--- config.mk ---
export PLATFORM = ihp-sg13g2
export DESIGN_NAME = rect_raster_gen
export DESIGN_NICKNAME = d
export VERILOG_FILES = /design/src/rtl/rect_raster_gen.sv
export SDC_FILE = /design/constraint.sdc
export NUM_CORES = 1
export LEC_CHECK = 0
export BUFFER_PORTS_ARGS = -buffer_cell sg13g2_buf_2
export CORE_ASPECT_RATIO = 1.75
export CORE_UTILIZATION = 42
export DETAILED_ROUTE_END_ITERATION = 12
export HOLD_SLACK_MARGIN = 0.06
export PLACE_DENSITY = 0.63
export SYNTH_ARGS = -nofsm -noshare
export SYNTH_HDL_FRONTEND = slang
export SYNTH_SLANG_ARGS = --single-unit
--- constraint.sdc ---
create_clock -name clk -period 7.6 [get_ports clk]
set_input_delay 1.14 -clock clk [delete_from_list [all_inputs] [get_ports clk]]
set_output_delay 1.14 -clock clk [all_outputs]
set_load 0.05 [all_outputs]
--- src/rtl/rect_raster_gen.sv ---
// rect_raster_gen: streams the outline or solid-fill pixels of a latched rectangle in raster order, clipped to the screen.
// Latency: first o_valid two cycles after i_start; then one pixel per cycle while i_ready is high.
// Backpressure: while o_valid & !i_ready the presented pixel (o_x/o_y/o_last) is held; no pixel is dropped or repeated.
//
// Ports:
//   clk, rst                 clock; synchronous active-low reset
//   i_x, i_y                 corner coordinate, captured by i_p1_load / i_p2_load (any state)
//   i_start, i_fill          begin a job from IDLE; i_fill=1 selects solid fill, 0 the BORDER_W outline
//   i_abort                  drop the job in SETUP/RUN, no o_done
//   i_ready                  downstream takes o_x/o_y this cycle
//   o_valid, o_x, o_y        pixel stream; o_x/o_y sit at IDLE_X/IDLE_Y when not streaming
//   o_last                   final pixel of the job
//   o_busy, o_done           SETUP or RUN; one-cycle pulse on normal completion
module rect_raster_gen #(
  parameter int COORD_W  = 16,
  parameter int BORDER_W = 3,
  parameter int SCR_W    = 800,
  parameter int SCR_H    = 600,
  parameter int IDLE_X   = 801,
  parameter int IDLE_Y   = 601
) (
  input  logic               clk,
  input  logic               rst,
  input  logic [COORD_W-1:0] i_x,
  input  logic [COORD_W-1:0] i_y,
  input  logic               i_p1_load,
  input  logic               i_p2_load,
  input  logic               i_start,
  input  logic               i_fill,
  input  logic               i_abort,
  input  logic               i_ready,
  output logic               o_valid,
  output logic [COORD_W-1:0] o_x,
  output logic [COORD_W-1:0] o_y,
  output logic               o_last,
  output logic               o_busy,
  output logic               o_done
);

  // Bound arithmetic is one bit wider so a carry reads as "past the edge".
  localparam int EW = COORD_W + 1;
  localparam logic [EW-1:0]      ONE_E    = EW'(1);
  localparam logic [EW-1:0]      BW_E     = EW'(BORDER_W);
  localparam logic [EW-1:0]      TWO_BW_E = EW'(2 * BORDER_W);
  localparam logic [EW-1:0]      SCR_W_E  = EW'(SCR_W);
  localparam logic [EW-1:0]      SCR_H_E  = EW'(SCR_H);
  localparam logic [COORD_W-1:0] IDLE_X_C = COORD_W'(IDLE_X);
  localparam logic [COORD_W-1:0] IDLE_Y_C = COORD_W'(IDLE_Y);

  typedef enum logic [1:0] {S_IDLE, S_SETUP, S_RUN} state_t;

  typedef struct packed {
    logic [COORD_W-1:0] xmin;
    logic [COORD_W-1:0] xmax;
    logic [COORD_W-1:0] ymin;
    logic [COORD_W-1:0] ymax;
  } box_t;

  state_t             state, state_nxt;
  logic [COORD_W-1:0] p1_x, p1_y, p2_x, p2_y;
  box_t               box_q, box_d;
  logic               solid_q, solid_d;
  logic [COORD_W-1:0] cur_x, cur_y;
  logic               done_q;

  logic [EW-1:0] xmin_e, xmax_e, ymin_e, ymax_e, cx_e, cy_e, nx, ny;
  logic          border_row, jump, row_end, job_end, off_screen, hs;

  // Normalise the corners; a box no wider or taller than two borders has no
  // interior, so it is walked as a solid fill.
  always_comb begin
    box_d.xmin = (p1_x < p2_x) ? p1_x : p2_x;
    box_d.xmax = (p1_x < p2_x) ? p2_x : p1_x;
    box_d.ymin = (p1_y < p2_y) ? p1_y : p2_y;
    box_d.ymax = (p1_y < p2_y) ? p2_y : p1_y;
    solid_d    = i_fill
              || (({1'b0, box_d.xmax} - {1'b0, box_d.xmin} + ONE_E) <= TWO_BW_E)
              || (({1'b0, box_d.ymax} - {1'b0, box_d.ymin} + ONE_E) <= TWO_BW_E);
  end

  // Next scan position. Interior rows jump from the end of the left border
  // straight to the start of the right border, so no cycle is wasted.
  always_comb begin
    xmin_e     = {1'b0, box_q.xmin};
    xmax_e     = {1'b0, box_q.xmax};
    ymin_e     = {1'b0, box_q.ymin};
    ymax_e     = {1'b0, box_q.ymax};
    cx_e       = {1'b0, cur_x};
    cy_e       = {1'b0, cur_y};
    // y > ymax-BORDER_W written as y+BORDER_W > ymax to avoid an underflow
    border_row = solid_q || (cy_e < ymin_e + BW_E) || (cy_e + BW_E > ymax_e);
    jump       = !border_row && (cx_e == xmin_e + BW_E - ONE_E);
    nx         = jump ? (xmax_e - BW_E + ONE_E) : (cx_e + ONE_E);
    row_end    = (nx > xmax_e) || (nx >= SCR_W_E);
    ny         = cy_e + ONE_E;
    job_end    = row_end && ((ny > ymax_e) || (ny >= SCR_H_E));
    off_screen = (xmin_e >= SCR_W_E) || (ymin_e >= SCR_H_E);
  end

  assign hs = (state == S_RUN) && i_ready;

  always_ff @(posedge clk) begin
    if (!rst) state <= S_IDLE;
    else      state <= state_nxt;
  end

  // Abort takes priority over completion, so an aborted job never reports done.
  always_comb begin
    state_nxt = state;
    case (state)
      S_IDLE:  if (i_start) state_nxt = S_SETUP;
      S_SETUP: state_nxt = (i_abort || off_screen) ? S_IDLE : S_RUN;
      S_RUN:   if (i_abort || (hs && job_end)) state_nxt = S_IDLE;
      default: state_nxt = S_IDLE;
    endcase
  end

  always_ff @(posedge clk) begin
    if (!rst) begin
      p1_x    <= '0;
      p1_y    <= '0;
      p2_x    <= '0;
      p2_y    <= '0;
      box_q   <= '0;
      solid_q <= 1'b0;
      cur_x   <= '0;
      cur_y   <= '0;
      done_q  <= 1'b0;
    end else begin
      if (i_p1_load) begin
        p1_x <= i_x;
        p1_y <= i_y;
      end
      if (i_p2_load) begin
        p2_x <= i_x;
        p2_y <= i_y;
      end
      done_q <= 1'b0;
      case (state)
        S_IDLE: if (i_start) begin
          box_q   <= box_d;
          solid_q <= solid_d;
        end
        S_SETUP: begin
          cur_x  <= box_q.xmin;
          cur_y  <= box_q.ymin;
          done_q <= !i_abort && off_screen;
        end
        S_RUN: if (hs) begin
          if (job_end) begin
            done_q <= !i_abort;
          end else if (row_end) begin
            cur_x <= box_q.xmin;
            cur_y <= ny[COORD_W-1:0];
          end else begin
            cur_x <= nx[COORD_W-1:0];
          end
        end
        default: ;
      endcase
    end
  end

  always_comb begin
    o_valid = 1'b0;
    o_last  = 1'b0;
    o_x     = IDLE_X_C;
    o_y     = IDLE_Y_C;
    o_busy  = (state != S_IDLE);
    o_done  = done_q;
    if (state == S_RUN) begin
      o_valid = 1'b1;
      o_x     = cur_x;
      o_y     = cur_y;
      o_last  = job_end;
    end
  end

endmodule
==> results of run 1 <==
[logic make-up (layout without fill, tap and decap cells)]
kind of cell,Yosys count,count (layout),synth area share (%)
buffers and inverters,406,364,12.6
flip-flops,164,164,27.8
AO/OA/AOI/OAI,563,563,19.4
multiplexers,62,62,3.96
AND/OR/NAND/NOR,1074,1074,32.2
other,1,164,0.0251
XOR/XNOR,80,80,4.01
[critical path: stages (launching register included)]
cell and delay [ns]:
dfrbpq_1 0.26, nand4_1 0.43, or2_1 0.26, nor3_1 0.20
mux2_1 0.16, a21oi_1 0.08, nor4_1 0.15, a22oi_1 0.09
o21ai_1 0.08, nand3_1 0.32, mux2_1 0.31, nor2_2 0.11
buf_2 0.17
[cells in the final DEF (no fill, tap or decap), types with 10 or more instances in the layout]
master,n
nor2_1,261
inv_1,81
or2_1,25
nor4_2,10
mux2_1,61
buf_1,158
nand2_1,248
nor3_1,91
a22oi_1,45
a21o_1,27
nor2b_1,56
buf_16,49
a21oi_1,238
nand3b_1,10
and3_1,10
tiehi,164
nor4_1,22
and2_1,43
nand2b_1,147
nand3_1,65
nand4_1,39
a221oi_1,50
a21oi_2,11
buf_2,75
xnor2_1,55
o21ai_1,191
or3_1,14
xor2_1,25
dfrbpq_1,164
[worst max-delay path by stage]
stage | startpoint | end | slack, ns | depth (start not counted)
after CTS | cur_y[4] | o_last | 3.48 | 12
after detailed placement | cur_y[4] | o_last | 3.85 | 12
after floorplan | cur_x[3] | o_last | 4.48 | 15
final | cur_y[5] | o_last | 3.52 | 12
after global routing | cur_y[4] | o_last | 3.18 | 12
after global placement | cur_y[4] | o_last | 3.89 | 12
[routing by layer]
layer	part of all wire, %	wire (um)
Metal5	0.080	51
Metal4	6.2	3950
Metal3	39	25000
Metal2	54	34400
[flip-flops by register name (all words and copies together) (netlist names)]
signal / cells
box_q: 64
cur_x: 16
cur_y: 16
o_done: 1
p1_x: 16
p1_y: 16
p2_x: 16
p2_y: 16
solid_q: 1
state: 2
[area by class of cell]
cell class,count,share of cell area (%)
inverter,78,1.38
clock buffer,49,7.17
tie,164,3.84
multi-input combinational,1779,55.7
clock inverter,4,0.0703
sequential,164,25.9
timing repair buffer,233,5.90
[through the flow]
| step | util, % | area (sq um) | std cells | hold WS [ns] | total power, mW |
|---|---|---|---|---|---|
| after CTS | 45.5 | 31000 | 2471 | 0.326 | 3.13 |
| after detailed placement | 42.2 | 28700 | 2418 | 0.319 | 1.83 |
| after global placement | 42.2 | 28700 | 2418 | 0.316 | 1.82 |
| after floorplan | - | 30100 | 2513 | 0.302 | 1.75 |
| after global routing | 45.5 | 31000 | 2471 | 0.363 | 3.24 |
| final | 45.5 | 31000 | 2471 | 0.324 | 3.12 |
[report_power, final]
part	internal, mW	switching (mW)
Clock	0.935	0.353
Sequential	1.23	0.0516
Combinational	0.222	0.326
==> impl_metrics.tcl, run 1 <==
set metrics [dict create \
    wl_per_cell_um 25.7 \
    hold_viol 0 \
    grt.metal2_usage_pct 25.0 \
    cts_root_buf "buf_16" \
    die_h_um 382 \
    vias 16000 \
    ys_types 42 \
    cellLeakagePower_nw 2430 \
    avgSynthCellArea_sq_um 12.3 \
    drtAntennaViolNets 0 \
    critPathKind "reg2out" \
    startpoint_type "register" \
    cellPowerDensity_mw_per_mm2 101 \
    wl_um 63400 \
    std_cell_rows 91 \
    drive_gt1_share_pct 6.64 \
    synthCells 2350 \
    tightest_slew_ns 0.495 \
    fillers 4314 \
    ir_drop_v 0.00519 \
    rsz0062_at_grt "no" \
    ys_seq_area_share_pct 27.8 \
    cp-end-kind "output port" \
    setup_violations 0 \
    hold_class "reg2reg" \
    grt_util_metal4_pct 0.426 \
    clockBufferDepth 3 \
    grtUsageTotal_pct 9.27 \
    yosysMostFrequentCell "nor2_1" \
    slew_headroom_pct 80.3 \
    yosys_warnings 1 \
    vias_per_cell 6.48 \
    slew_violations 0 \
    synth_area_sq_mm 0.0289 \
    min_path_cells 2 \
    antenna_found_initial 0 \
    die_w_um 233 \
    reg2reg_to "cur_y[0]" \
    path_clk_slew_ns 0.02 \
    synth_top_area_share_pct 27.8 \
    arrival_ns 2.94 \
    cts-resized-gates 0 \
    worstPathMaxFanout 7 \
    gr-total-overflow 0 \
    drv_fanout 1 \
    grt_pass1_wl_um 99000 \
    drc 0 \
    regToRegSetupSlack_ns 3.86 \
    timing.final.crit_share_pct 53.7 \
    synth_seq_cells 164 \
    cts_hold_buf 0 \
    worstSkewPairLatency_ns 0.30 \
    hp-start "p2_y[8]" \
    synth_ff_type "dfrbpq_1" \
    cts_sinks 164 \
    worst_ep_required_time_ns 6.46 \
    outcome "finished, violations left" \
    synth_commonest_cells "nor2_1, nand2_1, a21oi_1, o21ai_1, buf_1" \
    min_period_ns 4.08 \
    violations "fanout limit" \
    r2r_cells 18 \
    dp_hpwl_um 51000 \
    yosysTopAreaCell "dfrbpq_1" \
    first_pass_iters 5 \
    dieArea_sq_mm 0.0892 \
    grt_max_degree 17 \
    multi_input_area_sq_mm 0.0173 \
    gp_congestion 0.491 \
    fmax_mhz 245 \
    area_growth_syn_to_layout_pct 7.04 \
    postCtsSetupRepairBufs 0 \
    setup_tns_ns 0 \
    fin_skew_ns 0.00996 \
    nWellTaps 0 \
    drt_iter0_markers 1142 \
    port_buffers 75 \
    grt_use_metal3_pct 12.8 \
    regArea_sq_mm 0.00803 \
    grt_pass1_vias 15100 \
    place_ws_ns 3.85 \
    h-tree-depth 5 \
    hold_end "p2_y[8]" \
    core_sq_mm 0.0680 \
    cts_inserted_buffers 49 \
    cts_tree "built" \
    grt.busiest_layer "Metal2" \
    synth_area_leaders "dfrbpq_1, a21oi_1, nor2_1" \
    timing.final.ws_setup_ns 3.52 \
    reg2reg_from "cur_y[5]" \
    start_util_pct 42.5 \
    cap_violations 0 \
    nNetsFinal 2509 \
    n_antenna_cell 0 \
    io_pins 76 \
]
No activity file was read; power rests on OpenSTA's default activity.
==> inputs of run 2 (changes only) <==
--- a/config.mk
+++ b/config.mk
@@ -5,12 +5,13 @@
 export SDC_FILE = /design/constraint.sdc
 export NUM_CORES = 1
 export LEC_CHECK = 0
+export ABC_AREA = 1
 export BUFFER_PORTS_ARGS = -buffer_cell sg13g2_buf_2
 export CORE_ASPECT_RATIO = 1.75
 export CORE_UTILIZATION = 42
 export DETAILED_ROUTE_END_ITERATION = 12
 export HOLD_SLACK_MARGIN = 0.06
-export PLACE_DENSITY = 0.63
+export PLACE_DENSITY = 0.64
 export SYNTH_ARGS = -nofsm -noshare
 export SYNTH_HDL_FRONTEND = slang
 export SYNTH_SLANG_ARGS = --single-unit
==> constraint.sdc (replaced) <==
create_clock -name clk -period 4.2 [get_ports clk]
set_input_delay 0.63 -clock clk [delete_from_list [all_inputs] [get_ports clk]]
set_output_delay 0.63 -clock clk [all_outputs]
set_load 0.05 [all_outputs]
==> impl_metrics.tcl, run 2 <==
set metrics [dict create \
    grt_pass1_wl_um 84400 \
    hold_class "reg2reg" \
    wl_um 55900 \
    cap_violations 0 \
    vias_per_cell 5.89 \
    ir_drop_v 0.00279 \
    p_seq_share_pct 41.1 \
    drive_gt1_share_pct 11.2 \
    synth_area_sq_mm 0.0245 \
    r2r_cells 35 \
    die_h_um 354 \
    slew_headroom_pct 80.0 \
    worstSkewPairLatency_ns 0.30 \
    cp-end-kind "output port" \
    nWellTaps 0 \
    fmax_mhz 246 \
    slew_violations 0 \
    cts_root_buf "buf_16" \
    synth_top_area_share_pct 32.8 \
    port_buffers 75 \
    critPathKind "reg2out" \
    yosysMostFrequentCell "nand2_1" \
    fin_skew_ns 0.0117 \
    instances_no_fill 2348 \
    drc 0 \
    power_frac_comb_pct 18.5 \
    synth_area_leaders "dfrbpq_1, nand2_1, o21ai_1" \
    drv_fanout 1 \
    core_sq_mm 0.0578 \
    synth_seq_cells 164 \
    gr-total-overflow 0 \
    n_antenna_cell 0 \
    place_inst 2255 \
    finalPower_mw 5.77 \
    outcome "finished, violations left" \
    worst_ep_required_time_ns 3.57 \
    slowest_delay_ns 0.21 \
    p_switching_mw 1.41 \
    fin_area_sq_mm 0.0284 \
    cellPowerDensity_mw_per_mm2 203 \
    io_pins 76 \
    largest_reg_flops 64 \
    vias 13800 \
    violations "fanout limit" \
    area_growth_syn_to_layout_pct 15.7 \
    place_area_sq_mm 0.0256 \
    std_cell_rows 84 \
    drt_iter0_markers 835 \
    rsz0062_at_grt "yes" \
    dp_hpwl_um 46300 \
    start_util_pct 42.4 \
    cellLeakagePower_nw 1960 \
    cpMostUsedCell "nand2_2" \
    yosys_warnings 1 \
    startpoint_type "register" \
    drtAntennaViolNets 0 \
    place_ws_ns 0.116 \
    final_cell_mix "nand2_1, o21ai_1, inv_1" \
    setup_violations 0 \
    gp_congestion 0.486 \
    timing.final.ws_setup_ns 0.143 \
    tightest_slew_ns 0.500 \
    worstPathMaxFanout 8 \
    setup_tns_ns 0 \
    cts_sinks 164 \
    wl_per_cell_um 23.8 \
    grtUsageTotal_pct 9.52 \
    first_pass_iters 5 \
    cts_inserted_buffers 49 \
    grt_pass1_vias 12500 \
    cts_tree "built" \
    hold_viol 0 \
    dieArea_sq_mm 0.0771 \
    timing.final.crit_share_pct 96.6 \
    antenna_found_initial 0 \
    avgSynthCellArea_sq_um 11.8 \
    min_path_cells 2 \
    switching_share_pct 24.5 \
    h-tree-depth 5 \
    final_common_cell "nand2_1" \
    ys_types 37 \
    yosysTopAreaCell "dfrbpq_1" \
    power.internal_mw 4.35 \
    path_clk_slew_ns 0.02 \
    ys_seq_area_share_pct 32.8 \
    clkPwrFrac_pct 40.4 \
    synth_commonest_cells "nand2_1, o21ai_1, inv_1, nor2_1, a21oi_1" \
    arrival_ns 3.43 \
    synth_ff_type "dfrbpq_1" \
    grt_max_degree 17 \
    top_register "box_q" \
    nNetsFinal 2386 \
    min_period_ns 4.06 \
    synthCells 2077 \
    crit_slowest_cell "o21ai_1" \
    clockBufferDepth 3 \
    die_w_um 218 \
]
## run 2: final timing paths
check,from,to,slack [ns]
setup / recovery,box_q[49],o_last,0.14
hold reg to reg,p1_y[0],p1_y[0],0.33
hold / removal,p1_y[0],p1_y[0],0.33
setup reg to reg,box_q[49],cur_y[14],0.25
## run 2: metal layers
metal	part of all wire, %	wire length, um	vias up	track usage (%)
Metal5	0.10	57	-	0
Metal4	8.9	4960	8	1.28
Metal3	33	18300	508	11.2
Metal2	58	32500	6167	27.6
Metal1	-	-	7154	-
## run 2: stage by stage
stage | util (%) | hold slack (ns)
finish | 49.1 | 0.332
global route | 49.1 | 0.359
CTS | 48.3 | 0.338
detailed placement | 44.4 | 0.328
global placement | 44.4 | 0.327
floorplan | - | 0.293
## run 2: final cells by class
class                           instances  area (sq um)
Multi-Input combinational cell       1494         13600
Fill cell                            3605         29400
Sequential cell                       164          8040
Inverter                              244          1370
Clock buffer                           49          2220
Clock inverter                          4          21.8
Tie cell                              164          1190
Timing Repair Buffer                  229          1880
## run 2: repair_timing
action / CTS / global route
gates resized for setup: 4 / 38
setup endpoints to repair: 1 / 14
setup buffers: 4 / 36
pin swaps: 1 / 21
hold buffers: 0 / 0
## run 2: logic make-up (layout without fill, tap and decap cells)
group | Yosys count | after routing | share of synthesized area, %
other | 1 | 164 | 0.0296
DFF | 164 | 164 | 32.8
xor gates and xnor gates | 102 | 102 | 6.04
muxes | 1 | 1 | 0.0741
and+or+nand+nor | 900 | 900 | 30.5
buffers and inverters | 418 | 526 | 12.0
AOI/OAI and AO/OA | 491 | 491 | 18.6
## run 2: power groups by stage
stage	logic, mW	registers [mW]	clock network (mW)
after floorplan	0.870	2.30	0
after global placement	1.02	2.38	0
after detailed placement	1.03	2.38	0
after CTS	1.04	2.37	2.35
after global routing	1.20	2.38	2.42
final	1.07	2.37	2.33
## run 2: worst max-delay path: cells and delay by family (launching register included)
| kind | cells | cell delay, ns |
|---|---|---|
| buffers and inverters | 7 | 0.56 |
| xor gates and xnor gates | 1 | 0.12 |
| and+or+nand+nor | 20 | 1.91 |
| DFF | 1 | 0.19 |
| AOI/OAI and AO/OA | 2 | 0.35 |
==> inputs of run 3 (changes only) <==
--- a/config.mk
+++ b/config.mk
@@ -10,6 +10,7 @@
 export CORE_ASPECT_RATIO = 1.75
 export CORE_UTILIZATION = 42
 export DETAILED_ROUTE_END_ITERATION = 12
+export GPL_TIMING_DRIVEN = 0
 export HOLD_SLACK_MARGIN = 0.06
 export PLACE_DENSITY = 0.64
 export SYNTH_ARGS = -nofsm -noshare
==> impl_metrics.tcl, run 3 (synthesis results as in run 2) <==
set metrics [dict create \
    drtAntennaViolNets 0 \
    hold_viol 0 \
    final_cell_mix "nand2_1, buf_1, o21ai_1" \
    instances_no_fill 2527 \
    timing.final.crit_share_pct 96.0 \
    worst_ep_required_time_ns 3.57 \
    outcome "finished, violations left" \
    start_util_pct 42.4 \
    area_growth_syn_to_layout_pct 22.7 \
    cp-end-kind "output port" \
    nNetsFinal 2565 \
    ir_drop_v 0.00787 \
    final_common_cell "nand2_1" \
    slew_headroom_pct 83.6 \
    port_buffers 72 \
    cap_violations 0 \
    startpoint_type "register" \
    arrival_ns 3.40 \
    drc 0 \
    whs_ns 0.339 \
    critPathKind "reg2out" \
    hold_class "reg2reg" \
    die_h_um 354 \
    reg2reg_from "box_q[50]" \
    drv_fanout 1 \
    drt_iter0_markers 1147 \
    clockBufferDepth 3 \
    min_period_ns 4.03 \
    fin_skew_ns 0.0190 \
    std_cell_rows 84 \
    startpoint "box_q[50]" \
    grt_pass1_vias 13300 \
    gp_congestion 0.499 \
    grtUsageTotal_pct 10.7 \
    crit_slowest_cell "dfrbpq_2" \
    slew_violations 0 \
    cellPowerDensity_mw_per_mm2 196 \
    n_antenna_cell 0 \
    largest_reg_flops 64 \
    core_sq_mm 0.0578 \
    violations "fanout limit" \
    tightest_slew_ns 0.411 \
    wl_per_cell_um 25.0 \
    hp-start "p1_y[0]" \
    setup_violations 0 \
    rsz0062_at_grt "yes" \
    top_register "box_q" \
    cellLeakagePower_nw 1860 \
    slowest_delay_ns 0.19 \
    multi_input_area_sq_mm 0.0137 \
    path_clk_slew_ns 0.02 \
    worstPathMaxFanout 4 \
    fmax_mhz 248 \
    vias 14800 \
    dieArea_sq_mm 0.0771 \
    io_pins 76 \
    crit_buf_inv 9 \
    drive_gt1_share_pct 12.9 \
    wl_um 63200 \
    worstSkewPairLatency_ns 0.30 \
    dp_hpwl_um 52400 \
    critPathTopFamily "simple AND/OR/NAND/NOR gates" \
    grt_pass1_wl_um 93700 \
    grt_max_degree 17 \
    cts_sinks 164 \
    die_w_um 218 \
    setup_tns_ns 0 \
    nWellTaps 0 \
    place_inst 2386 \
    regArea_sq_mm 0.00804 \
    cts_root_buf "buf_16" \
    fillers 3578 \
    cts_inserted_buffers 49 \
    place_ws_ns -0.703 \
    antenna_found_initial 0 \
    vias_per_cell 5.84 \
    first_pass_iters 5 \
    cpMostUsedCell "nand2_2" \
    h-tree-depth 5 \
    cts_tree "built" \
    gr-total-overflow 0 \
    timing.final.ws_setup_ns 0.167 \
]
## run 3: routing by layer
metal	routed length [um]	GRT usage, %	share of wire, %	vias up
Metal3	20900	12.5	33	674
Metal4	6440	1.67	10	2
Metal2	35900	31.0	57	6577
Metal1	-	-	-	7512
Metal5	1	0	0.0016	-
## run 3: worst min-delay path, stage by stage, from the launching register on
cell	delay (ns)
dfrbpq_1	0.19
inv_1	0.05
a21oi_1	0.06
## run 3: area by class of cell
type	count	share of cell area, %
multi-input cells	1494	45.5
repair buffers	240	6.79
flip-flops and latches	164	26.8
clock buffers	49	7.40
plain buffers	168	4.90
clock inverters	4	0.0724
inverters	244	4.61
tie cells	164	3.96
## run 3: through the flow
stage	util (%)	total power, mW	instance area, sq um
floorplan	-	3.17	25700
global placement	45.6	3.45	26300
detailed placement	46.5	3.51	26900
CTS	51.3	5.86	29600
global route	52.0	6.12	30100
finish	52.0	5.88	30100
## run 3: power breakdown
group          switching (mW)  internal, mW
combinational           0.789         0.454
clock                   0.634          1.69
sequential             0.0457          2.26
## run 3: path summary, 6_finish.rpt
path	slack, ns	cells after the start	to
min reg2reg	0.34	2	p1_y[0]
min	0.34	2	p1_y[0]
max	0.17	41	o_last
max reg2reg	0.26	41	cur_y[13]
## run 3: repair_timing
action	CTS	global route
cloned	0	0
setup buffers	58	48
gates resized for setup	31	61
setup endpoints to repair	34	34
hold buffers	0	0
pin swaps	17	57
